==> src/rtl/fft_ctrl_pkg.sv <==
// Shared control definitions for the FFT stage sequencer: state encoding and
// default geometry of the butterfly pipeline.
package fft_ctrl_pkg;

   localparam int DEF_NUM_STAGES = 4;    // butterfly stages in the pipeline
   localparam int DEF_BEATS      = 32;   // beats per frame (512 points / 16 lanes)
   localparam int DEF_STAGE_LAT  = 1;    // enable-to-output cycles of one stage
   localparam int LANES          = 16;   // complex samples carried per beat

   typedef enum logic [1:0] {
      ST_IDLE  = 2'd0,
      ST_RUN   = 2'd1,
      ST_FLUSH = 2'd2
   } seq_state_t;

endpackage

==> src/rtl/fft_valid_delay.sv <==
// Valid strobe plus beat index delay line modelling one butterfly stage.
// The index travels with its valid bit so twiddle addressing never has to be
// recomputed downstream.
module fft_valid_delay #(
   parameter int LAT = 1,
   parameter int W   = 5
) (
   input  logic         clk,
   input  logic         rst,
   input  logic         i_clr,
   input  logic         i_vld,
   input  logic [W-1:0] i_idx,
   output logic         o_vld,
   output logic [W-1:0] o_idx,
   output logic         o_any
);

   logic [LAT-1:0]        r_vld;
   logic [LAT-1:0][W-1:0] r_idx;

   // Shift valid and index together; a clear drops every beat in the line.
   always_ff @(posedge clk) begin
      if (rst) begin
         r_vld <= '0;
         r_idx <= '0;
      end else begin
         if (i_clr) begin
            r_vld <= '0;
         end else begin
            r_vld[0] <= i_vld;
            for (int i = 1; i < LAT; i++) r_vld[i] <= r_vld[i-1];
         end
         r_idx[0] <= i_idx;
         for (int i = 1; i < LAT; i++) r_idx[i] <= r_idx[i-1];
      end
   end

   assign o_vld = r_vld[LAT-1];
   assign o_idx = r_idx[LAT-1];
   assign o_any = |r_vld;

endmodule

==> src/rtl/fft_stage_sequencer.sv <==
// Sequences beats of a streaming FFT frame through NUM_STAGES butterfly
// stages: per-stage enables and twiddle beat indices, frame boundaries,
// flush/abort handling and a completed-frame counter.
module fft_stage_sequencer
   import fft_ctrl_pkg::*;
#(
   parameter int NUM_STAGES = DEF_NUM_STAGES,
   parameter int BEATS      = DEF_BEATS,
   parameter int STAGE_LAT  = DEF_STAGE_LAT,
   // Derived width of the beat index; not meant to be overridden.
   parameter int CNT_W      = $clog2(BEATS)
) (
   input  logic                             clk,
   input  logic                             rst,
   input  logic                             in_valid,
   output logic                             in_ready,
   input  logic                             flush,
   output logic [NUM_STAGES-1:0]            stage_en,
   output logic [NUM_STAGES-1:0][CNT_W-1:0] stage_beat,
   output logic                             out_valid,
   output logic                             frame_start,
   output logic                             frame_done,
   output logic                             abort,
   output logic                             busy,
   output logic [15:0]                      frame_cnt
);

   localparam logic [CNT_W-1:0] LAST_BEAT = CNT_W'(BEATS - 1);

   seq_state_t                    r_state;
   logic [CNT_W-1:0]              r_in_cnt;
   logic                          r_v0;
   logic [CNT_W-1:0]              r_b0;
   logic                          r_abort;
   logic [15:0]                   r_frame_cnt;

   logic                          w_accept;
   logic                          w_kill;
   logic                          w_any;
   logic [NUM_STAGES:0]           w_vld;
   logic [NUM_STAGES:0][CNT_W-1:0] w_idx;
   logic [NUM_STAGES-1:0]         w_any_stage;

   // A flush blocks acceptance in the same cycle, so flush always wins.
   assign in_ready    = (r_state != ST_FLUSH) & ~flush;
   assign w_accept    = in_valid & in_ready;
   assign w_kill      = flush & (r_state == ST_RUN);
   assign frame_start = w_accept & (r_in_cnt == '0);

   assign w_vld[0] = r_v0;
   assign w_idx[0] = r_b0;

   for (genvar k = 0; k < NUM_STAGES; k++) begin : g_stage
      fft_valid_delay #(
         .LAT (STAGE_LAT),
         .W   (CNT_W)
      ) u_dly (
         .clk   (clk),
         .rst   (rst),
         .i_clr (w_kill),
         .i_vld (w_vld[k]),
         .i_idx (w_idx[k]),
         .o_vld (w_vld[k+1]),
         .o_idx (w_idx[k+1]),
         .o_any (w_any_stage[k])
      );
   end

   assign w_any      = r_v0 | (|w_any_stage);
   assign stage_en   = w_vld[NUM_STAGES-1:0];
   assign stage_beat = w_idx[NUM_STAGES-1:0];
   assign out_valid  = w_vld[NUM_STAGES];
   // A flush clears every in-flight beat, so an aborted frame's last beat can
   // never reach the output; index BEATS-1 at the output marks a whole frame.
   assign frame_done = out_valid & (w_idx[NUM_STAGES] == LAST_BEAT);
   assign abort      = r_abort;
   assign busy       = (r_state != ST_IDLE) | w_any;
   assign frame_cnt  = r_frame_cnt;

   // Control FSM, input beat counter, stage-0 register and frame counter.
   always_ff @(posedge clk) begin
      if (rst) begin
         r_state     <= ST_IDLE;
         r_in_cnt    <= '0;
         r_v0        <= 1'b0;
         r_b0        <= '0;
         r_abort     <= 1'b0;
         r_frame_cnt <= '0;
      end else begin
         r_abort <= w_kill & ((r_in_cnt != '0) | w_any);
         r_v0    <= w_accept;
         r_b0    <= r_in_cnt;

         if (w_kill) begin
            r_in_cnt <= '0;
         end else if (w_accept) begin
            r_in_cnt <= (r_in_cnt == LAST_BEAT) ? '0 : r_in_cnt + 1'b1;
         end

         if (frame_done) r_frame_cnt <= r_frame_cnt + 16'd1;

         case (r_state)
            ST_IDLE:  if (w_accept) r_state <= ST_RUN;
            ST_RUN: begin
               if (flush) r_state <= ST_FLUSH;
               else if (!w_any && (r_in_cnt == '0) && !w_accept) r_state <= ST_IDLE;
            end
            ST_FLUSH: if (!w_any) r_state <= ST_IDLE;
            default:  r_state <= ST_IDLE;
         endcase
      end
   end

endmodule

==> config.mk <==
export PLATFORM = ihp-sg13g2
export DESIGN_NAME = fft_stage_sequencer
export DESIGN_NICKNAME = d
export VERILOG_FILES = /design/src/rtl/fft_ctrl_pkg.sv /design/src/rtl/fft_valid_delay.sv /design/src/rtl/fft_stage_sequencer.sv
export SDC_FILE = /design/constraint.sdc
export NUM_CORES = 1
export LEC_CHECK = 0
export ABC_CLOCK_PERIOD_IN_PS = 1400
export BUFFER_PORTS_ARGS = -buffer_cell sg13g2_buf_4
export CAP_MARGIN = 20
export CORE_MARGIN = 20
export CORE_UTILIZATION = 49
export DETAILED_ROUTE_END_ITERATION = 10
export HOLD_SLACK_MARGIN = 0.08
export PLACE_DENSITY = 0.87
export RECOVER_POWER = 25
export REMOVE_ABC_BUFFERS = 1
export SLEW_MARGIN = 20
export SYNTH_ARGS = -nofsm -noshare
export SYNTH_HDL_FRONTEND = slang
export SYNTH_SLANG_ARGS = --single-unit
==> constraint.sdc <==
create_clock -name clk -period 1.4 [get_ports clk]
set_clock_uncertainty 0.2 [all_clocks]
set_input_delay 0.42 -clock clk [delete_from_list [all_inputs] [get_ports clk]]
set_output_delay 0.42 -clock clk [all_outputs]
set_load 0.005 [all_outputs]
# Yosys cells after proc, flatten, opt, wreduce, memory -nomap -nowiden
# Index checks and enable logic that the tools add are counted.
# op_classes
reduce_logical	11
mux	6
n_eq_ne	8
bitwise	10
addsub	2
# op_table
operator	count
16-bit by 1-bit adder with 16-bit output (second input constant)	1
5-bit equality test (second input constant)	2
2-bit 2-to-1 mux	4
1-bit AND	6
2-bit inequality test (second input constant)	3
2-bit case mux with 3 select lines	1
5-bit by 1-bit adder with 5-bit output (second input constant)	1
5-bit zero test	1
5-bit 2-to-1 mux	1
5-bit nonzero test	1
4-bit OR reduction	1
3-bit by 2-bit inequality test with 1-bit output (second input constant)	1
1-bit OR	3
3-bit AND reduction	1
2-bit by 1-bit equality test with 1-bit output (second input constant)	1
2-bit equality test (second input constant)	1
1-bit logical AND	2
1-bit zero test	2
2-bit zero test	1
2-bit nonzero test	1
2-bit OR reduction	1
1-bit NOT	1
# word_totals
register_bits	54
out_inout_bits	46
in_bits	4

# Longest topological paths before layout
# Gate-level depths: netlist of run 1.
# logic_depth
ltp_word	8
depth_mapped	7
ltp_nobuf	4

# Cells and area by module
# From an unflattened synthesis of run 1, not the netlist that was laid out.
# unflattened
hier_cells	221
area_unflattened_um2	4236.6
# by_module_without_submodules
module	seq_area_each_um2	cells_each	n_inst	area_per_inst_um2
fft_stage_sequencer	1469.7	161	1	2734.3
fft_valid_delay	293.9	15	4	375.6

# Least setup slack after synthesis of run 1
# No wires, ideal clock.
# synth_timing
path_kind	in2reg
from	input port in_valid
to	register r_in_cnt[4]
arrival_ns	1.071
path_slack_ns	0.003
path_stages	4
setup_time_ns	0.125
path_buffers	0
t_required_ns	1.075
path_cell_list	nor2b_1 -> nand4_1 -> or3_1 -> a21oi_1
# synth_via
elab_chain_len	1
# synth_rtl
element	line_no	text
from (decl)	fft_stage_sequencer.sv:15	input logic in_valid,
1-bit AND	fft_stage_sequencer.sv:46	assign w_accept = in_valid & in_ready;
to (signal assigned)	fft_stage_sequencer.sv:97	r_in_cnt <= (r_in_cnt == LAST_BEAT) ? '0 : r_in_cnt + 1'b1;
to (decl)	fft_stage_sequencer.sv:31	logic [CNT_W-1:0] r_in_cnt;
# No other way between the ends.
# A chain may end at the register's enable or synchronous reset.

# Worst setup path in the final report of run 1
# layout_timing
from	register g_stage[2].u_dly.r_vld
to	output port busy
# layout_via
elab_chain_len	3
# layout_rtl
element	line_no	text
from (decl)	fft_valid_delay.sv:18	logic [LAT-1:0] r_vld;
4-bit OR reduction	fft_stage_sequencer.sv:69	assign w_any = r_v0 | (|w_any_stage);
1-bit OR	fft_stage_sequencer.sv:69	
1-bit OR	fft_stage_sequencer.sv:77	assign busy = (r_state != ST_IDLE) | w_any;
to (decl)	fft_stage_sequencer.sv:24	output logic busy,
# No other way between the ends.

==> reports/results.ini, run 1 <==
[synth]
yosys_warnings = 1
yosysSeqAreaShare_pct = 64.17
avgSynthCellArea_um2 = 19.54
yosys.cell_types.count = 23
syn-cell-area_mm2 = 0.004122
synthCells = 211
ys_seq_elements = 54

[finish]
nNetsFinal = 362
num-fill-cells = 341
drive_above_1_share_pct = 21.79
mostFrequentLayoutCells = 57 x buf_4, 54 x tiehi, 48 x dfrbpq_1
design_area_mm2 = 0.005784
diodes = 0
layout_commonest_cell = buf_4
syn_to_final_growth_pct = 40.32

[timing]
relSlewSlack_pct = 87.36
drv_fanout = 0
tightest_slew_ps = 317.0
fin_ws_ps = -115.0
finalSetupViolations = 6
finalCritPeriodShare_pct = 108.2
rsz0062_at_grt = true
finalCriticalPeriod_ps = 1515
finalMaxSlewViolations = 0
max_freq_mhz = 660.1
hold_violations = 0

[clock_network]
cts.htree.levels = 3
clk_pin_slew_worst_paths_ps = 50
cts_root_buf = buf_4
cts_tree = built
cts_made_buffers = 9
clock-sinks = 54
clock_latency_ps = 230
clockBufferDepth = 2

[hold_path]
hold_class = reg -> reg

[power]
p_per_area_mw_per_mm2 = 475.2
ir_drop_v = 0.002294
power_mw = 2.749
p_leak_nw = 175.7

[critical_path]
critPathKind = reg -> out
critPathCaptureType = primary output
worstPathArrival_ps = 890
crit_slowest_cell = dfrbpq_2
slowest_delay_ps = 200
rrSetupSlack_ps = 0
startpoint_type = flop
critPathBufInv = 1
critPathMaxFanout = 2
crit_family = simple AND/OR/NAND/NOR gates
crit_required_ps = 780
crit_chain = nor4_2, nand2b_1, or3_1, buf_4

[route]
metal4_length_um = 189
drc = 0
vias_per_cell = 4.888
drt-total-wl_um = 7755
metal2Wirelength_um = 4523
via_count = 1750
dr_wl_metal3_um = 3042
first_pass_iters = 4
avgRoutedWirePerCell_um = 21.66
postRouteAntennaNets = 0
drt-initial-drc-count = 74

[grt]
antenna_found_initial = 0
grt_pass1_wl_um = 12060
grt_usage_pct = 6.435
grt_max_degree = 9
globalRouteOverflowTotal = 0
grt_pass1_vias = 1802

[die]
initial_core_util_pct = 51.99
ios = 50
dieArea_mm2 = 0.01735
fp.dieW_um = 131.7
num_tap_cells = 0
die_h_um = 131.7
rows = 23
coreArea_mm2 = 0.007929

[placement]
dpl.hpwl_um = 5731
routabilityCongestion = 0.5251
io_buffers = 49
place_area_mm2 = 0.005331

[outcome]
status = finished, violations left
violations = setup timing

[flow_run]
maxCapViolations = 0

## routing by layer
layer | share of wire, % | GRT usage, %
Metal5 | 0 | 0
Metal4 | 2.4 | 0
Metal3 | 39 | 9.379
Metal2 | 58 | 17.39
## through the flow
step	setup slack (ps)	TNS [ps]	util, %	hold slack (ps)	cells
2_1_floorplan	-107.2	-297.4	-	61.53	251
3_3_place_gp	-64.84	-122.6	67.23	61.92	329
3_5_place_dp	-99.77	-453.9	67.23	63.73	329
4_1_cts	-126.4	-407.8	72.54	80.04	355
5_1_grt	-177.3	-940.9	72.95	89.75	358
6_report	-115.0	-306.7	72.95	78.10	358
## area by class of cell
type / count / area [µm²] / area share, %
Clock buffer: 9 / 130.6 / 2.258
Timing Repair Buffer: 96 / 1158 / 20.01
Clock inverter: 2 / 10.89 / 0.1882
Multi-Input combinational cell: 134 / 1388 / 24.00
Tie cell: 54 / 391.9 / 6.775
Inverter: 9 / 48.99 / 0.8469
Sequential cell: 54 / 2656 / 45.92
## where the power goes
part / internal, mW / switching [mW]
logic: 0.0418 / 0.0579
clock network: 0.241 / 0.308
registers: 2.09 / 0.00517
## state kept, by name, summed over array words and instances, names as in the netlist
register	flops
r_b0	5
g_stage.u_dly.o_idx	20
g_stage.u_dly.o_any	4
abort	1
r_in_cnt	5
r_v0	1
r_state	2
frame_cnt	16
## kinds of logic (layout without fill, tap and decap cells)
family,after synthesis,after routing,synth area share [%]
buf+inv,22,116,3.829
xor+xnor,8,8,2.817
mux,4,4,1.761
other cells,1,54,0.1761
compound gates,21,21,4.621
simple gates,101,101,22.62
flops,54,54,64.17
## final timing paths
check                                                     startpoint                              endpoint  depth (start not counted)
worst max-delay path               g_stage[2].u_dly.o_any$_SDFF_PP0_                                  busy                          4
worst min-delay path                              r_b0[1]$_SDFF_PP0_  g_stage[0].u_dly.o_idx[1]$_SDFF_PP0_                          1
worst max register to register  g_stage[3].u_dly.o_idx[0]$_SDFF_PP0_            frame_cnt[15]$_SDFFE_PP0P_                          7
worst min register to register                    r_b0[1]$_SDFF_PP0_  g_stage[0].u_dly.o_idx[1]$_SDFF_PP0_                          1
## cells in the mapped netlist (all sizes together)
| library cell | number | area, µm² |
|---|---|---|
| dfrbpq | 54 | 2645 |
| nor2b | 31 | 281.2 |
| nor2 | 18 | 130.6 |
| buf | 13 | 108.9 |
| a21oi | 12 | 108.9 |
| or3 | 10 | 127.0 |
| inv | 9 | 48.99 |
| nand2 | 9 | 65.32 |
| o21ai | 9 | 81.65 |
| nor4 | 7 | 76.20 |
| xnor2 | 7 | 101.6 |
| nand2b | 6 | 54.43 |
| and2 | 5 | 45.36 |
| nor3 | 5 | 45.36 |
| mux2 | 4 | 72.58 |
| nand4 | 4 | 43.55 |
| nand3 | 3 | 27.22 |
| and3 | 1 | 12.70 |
| or2 | 1 | 9.072 |
| or4 | 1 | 14.52 |
| tiehi | 1 | 7.258 |
| xor2 | 1 | 14.52 |
## worst register-to-register path, delay by kind of cell (launching register included)
family	cells	stage delay (ps)
DFF	1	180
muxes	1	190
buffers and inverters	3	290
and+or+nand+nor	3	440
## what timing repair did
action | in CTS | in global routing
resized for setup | 18 | 5
endpoints found under the setup margin | 12 | 15
hold endpoints to repair | 5 | 0
hold buffers | 5 | 0
cloned | 0 | 0
setup buffers | 44 | 4
pin swaps | 9 | 1
(Power assumes the default switching activity.)
==> inputs of run 2 (changes only) <==
--- a/config.mk
+++ b/config.mk
@@ -8,13 +8,13 @@
 export ABC_CLOCK_PERIOD_IN_PS = 1400
 export BUFFER_PORTS_ARGS = -buffer_cell sg13g2_buf_4
 export CAP_MARGIN = 20
-export CORE_MARGIN = 20
 export CORE_UTILIZATION = 49
 export DETAILED_ROUTE_END_ITERATION = 10
 export HOLD_SLACK_MARGIN = 0.08
 export PLACE_DENSITY = 0.87
 export RECOVER_POWER = 25
 export REMOVE_ABC_BUFFERS = 1
+export SKIP_CTS_REPAIR_TIMING = 1
 export SLEW_MARGIN = 20
 export SYNTH_ARGS = -nofsm -noshare
 export SYNTH_HDL_FRONTEND = slang
==> reports/results.ini, run 2 (same netlist as run 1, synthesis figures left out) <==
[outcome]
status = finished, violations left
violations = setup timing

[critical_path]
crit_required_ps = 780
r2r_cells = 6
slowest_delay_ps = 210
crit_family = simple AND/OR/NAND/NOR gates
timing.rr.start = g_stage[3].u_dly.o_idx[3]$_SDFF_PP0_
critPathMaxFanout = 2
rrSetupSlack_ps = 30
crit_slowest_cell = dfrbpq_1
worstSetupStartpoint = r_in_cnt[0]$_SDFFE_PP0P_
critPathCaptureType = primary output
rr_endpoint = frame_cnt[13]$_SDFFE_PP0P_
startpoint_type = flop
critPathKind = reg -> out
critPathBufInv = 1
worstPathArrival_ps = 890
crit_chain = nor4_2, nand2b_1, nor2_2, buf_4

[clock_network]
clockBufferDepth = 2
cts_tree = built
clk_pin_slew_worst_paths_ps = 50
clock-sinks = 54
cts.htree.levels = 3
clock_latency_ps = 240
cts_root_buf = buf_4
cts_made_buffers = 9

[timing]
rsz0062_at_grt = true
finalCriticalPeriod_ps = 1515
fin_ws_ps = -114.5
finalCritPeriodShare_pct = 108.2
max_freq_mhz = 660.3
drv_fanout = 0
relSlewSlack_pct = 86.57
finalSetupViolations = 3
hold_violations = 0
hold_slack_ps = 77.21
finalMaxSlewViolations = 0
tightest_slew_ps = 336.8

[route]
first_pass_iters = 4
drc = 0
drt-total-wl_um = 7165
avgRoutedWirePerCell_um = 20.47
via_count = 1672
postRouteAntennaNets = 0
vias_per_cell = 4.777
drt-initial-drc-count = 90

[placement]
place_area_mm2 = 0.005367
dpl.hpwl_um = 5457
routabilityCongestion = 0.5127
io_buffers = 49

[finish]
layout_commonest_cell = buf_4
diodes = 0
seqCellArea_mm2 = 0.002658
mostFrequentLayoutCells = 57 x buf_4, 54 x tiehi, 47 x dfrbpq_1
nNetsFinal = 354
drive_above_1_share_pct = 23.14
multi_input_area_mm2 = 0.001392
largest_reg_flops = 20
design_area_mm2 = 0.005710
syn_to_final_growth_pct = 38.51
num-fill-cells = 380

[die]
coreArea_mm2 = 0.007929
rows = 23
fp.dieW_um = 126.7
die_h_um = 126.7
num_tap_cells = 0
initial_core_util_pct = 51.99
ios = 50
dieArea_mm2 = 0.01606

[hold_path]
min_from = g_stage[1].u_dly.o_idx[3]$_SDFF_PP0_
min_to = g_stage[2].u_dly.o_idx[3]$_SDFF_PP0_
holdPathStages = 1
hold_class = reg -> reg

[grt]
grt_pass1_wl_um = 10890
antenna_found_initial = 0
grt_usage_pct = 6.248
grt_max_degree = 9
grt_pass1_vias = 1680
globalRouteOverflowTotal = 0

[power]
p_per_area_mw_per_mm2 = 483.3
p_leak_nw = 173.4
power_mw = 2.759
ir_drop_v = 0.004795

[flow_run]
maxCapViolations = 0

-- run 2: cell types whose count changed in the layout (fill, tap and decap cells not counted), sizes merged --
cell	delta
dlygate4sd3	-5
buf	-3
-- run 2: routing by layer --
layer	vias up	track usage, %	routed length, µm
Metal1	964	-	-
Metal2	686	17.25	4356
Metal3	22	8.797	2729
Metal4	0	0	79
Metal5	-	0	0
-- run 2: stage by stage --
stage / setup TNS (ps) / instances / utilization [%] / setup slack, ps
6_report: -312.2 / 350 / 72.01 / -114.5
3_3_place_gp: -113.9 / 330 / 67.69 / -53.59
4_1_cts: -881.6 / 341 / 69.47 / -275.9
2_1_floorplan: -297.4 / 251 / - / -107.2
3_5_place_dp: -355.1 / 330 / 67.69 / -77.66
5_1_grt: -841.0 / 350 / 72.01 / -196.6
-- run 2: final cells by class --
cell class                 count  share of cell area, %
multi-input combinational    134                  24.37
clock buffer                   9                  2.288
timing repair buffer          88                  18.88
tie                           54                  6.864
sequential                    54                  46.55
inverter                       9                 0.8580
clock inverter                 2                 0.1907
-- run 2: worst max path at each step --
stage                                       to  cells after the start
floorplan           frame_cnt[15]$_SDFFE_PP0P_                      4
global placement                   frame_start                      5
detailed placement                 frame_start                      5
CTS                                 frame_done                      4
global route                        frame_done                      5
finish                             frame_start                      4
-- run 2: power breakdown --
| part | total (mW) | switching, mW | internal (mW) |
|---|---|---|---|
| Combinational | 0.0970 | 0.0566 | 0.0404 |
| Clock | 0.563 | 0.322 | 0.241 |
| Sequential | 2.10 | 0.00546 | 2.09 |
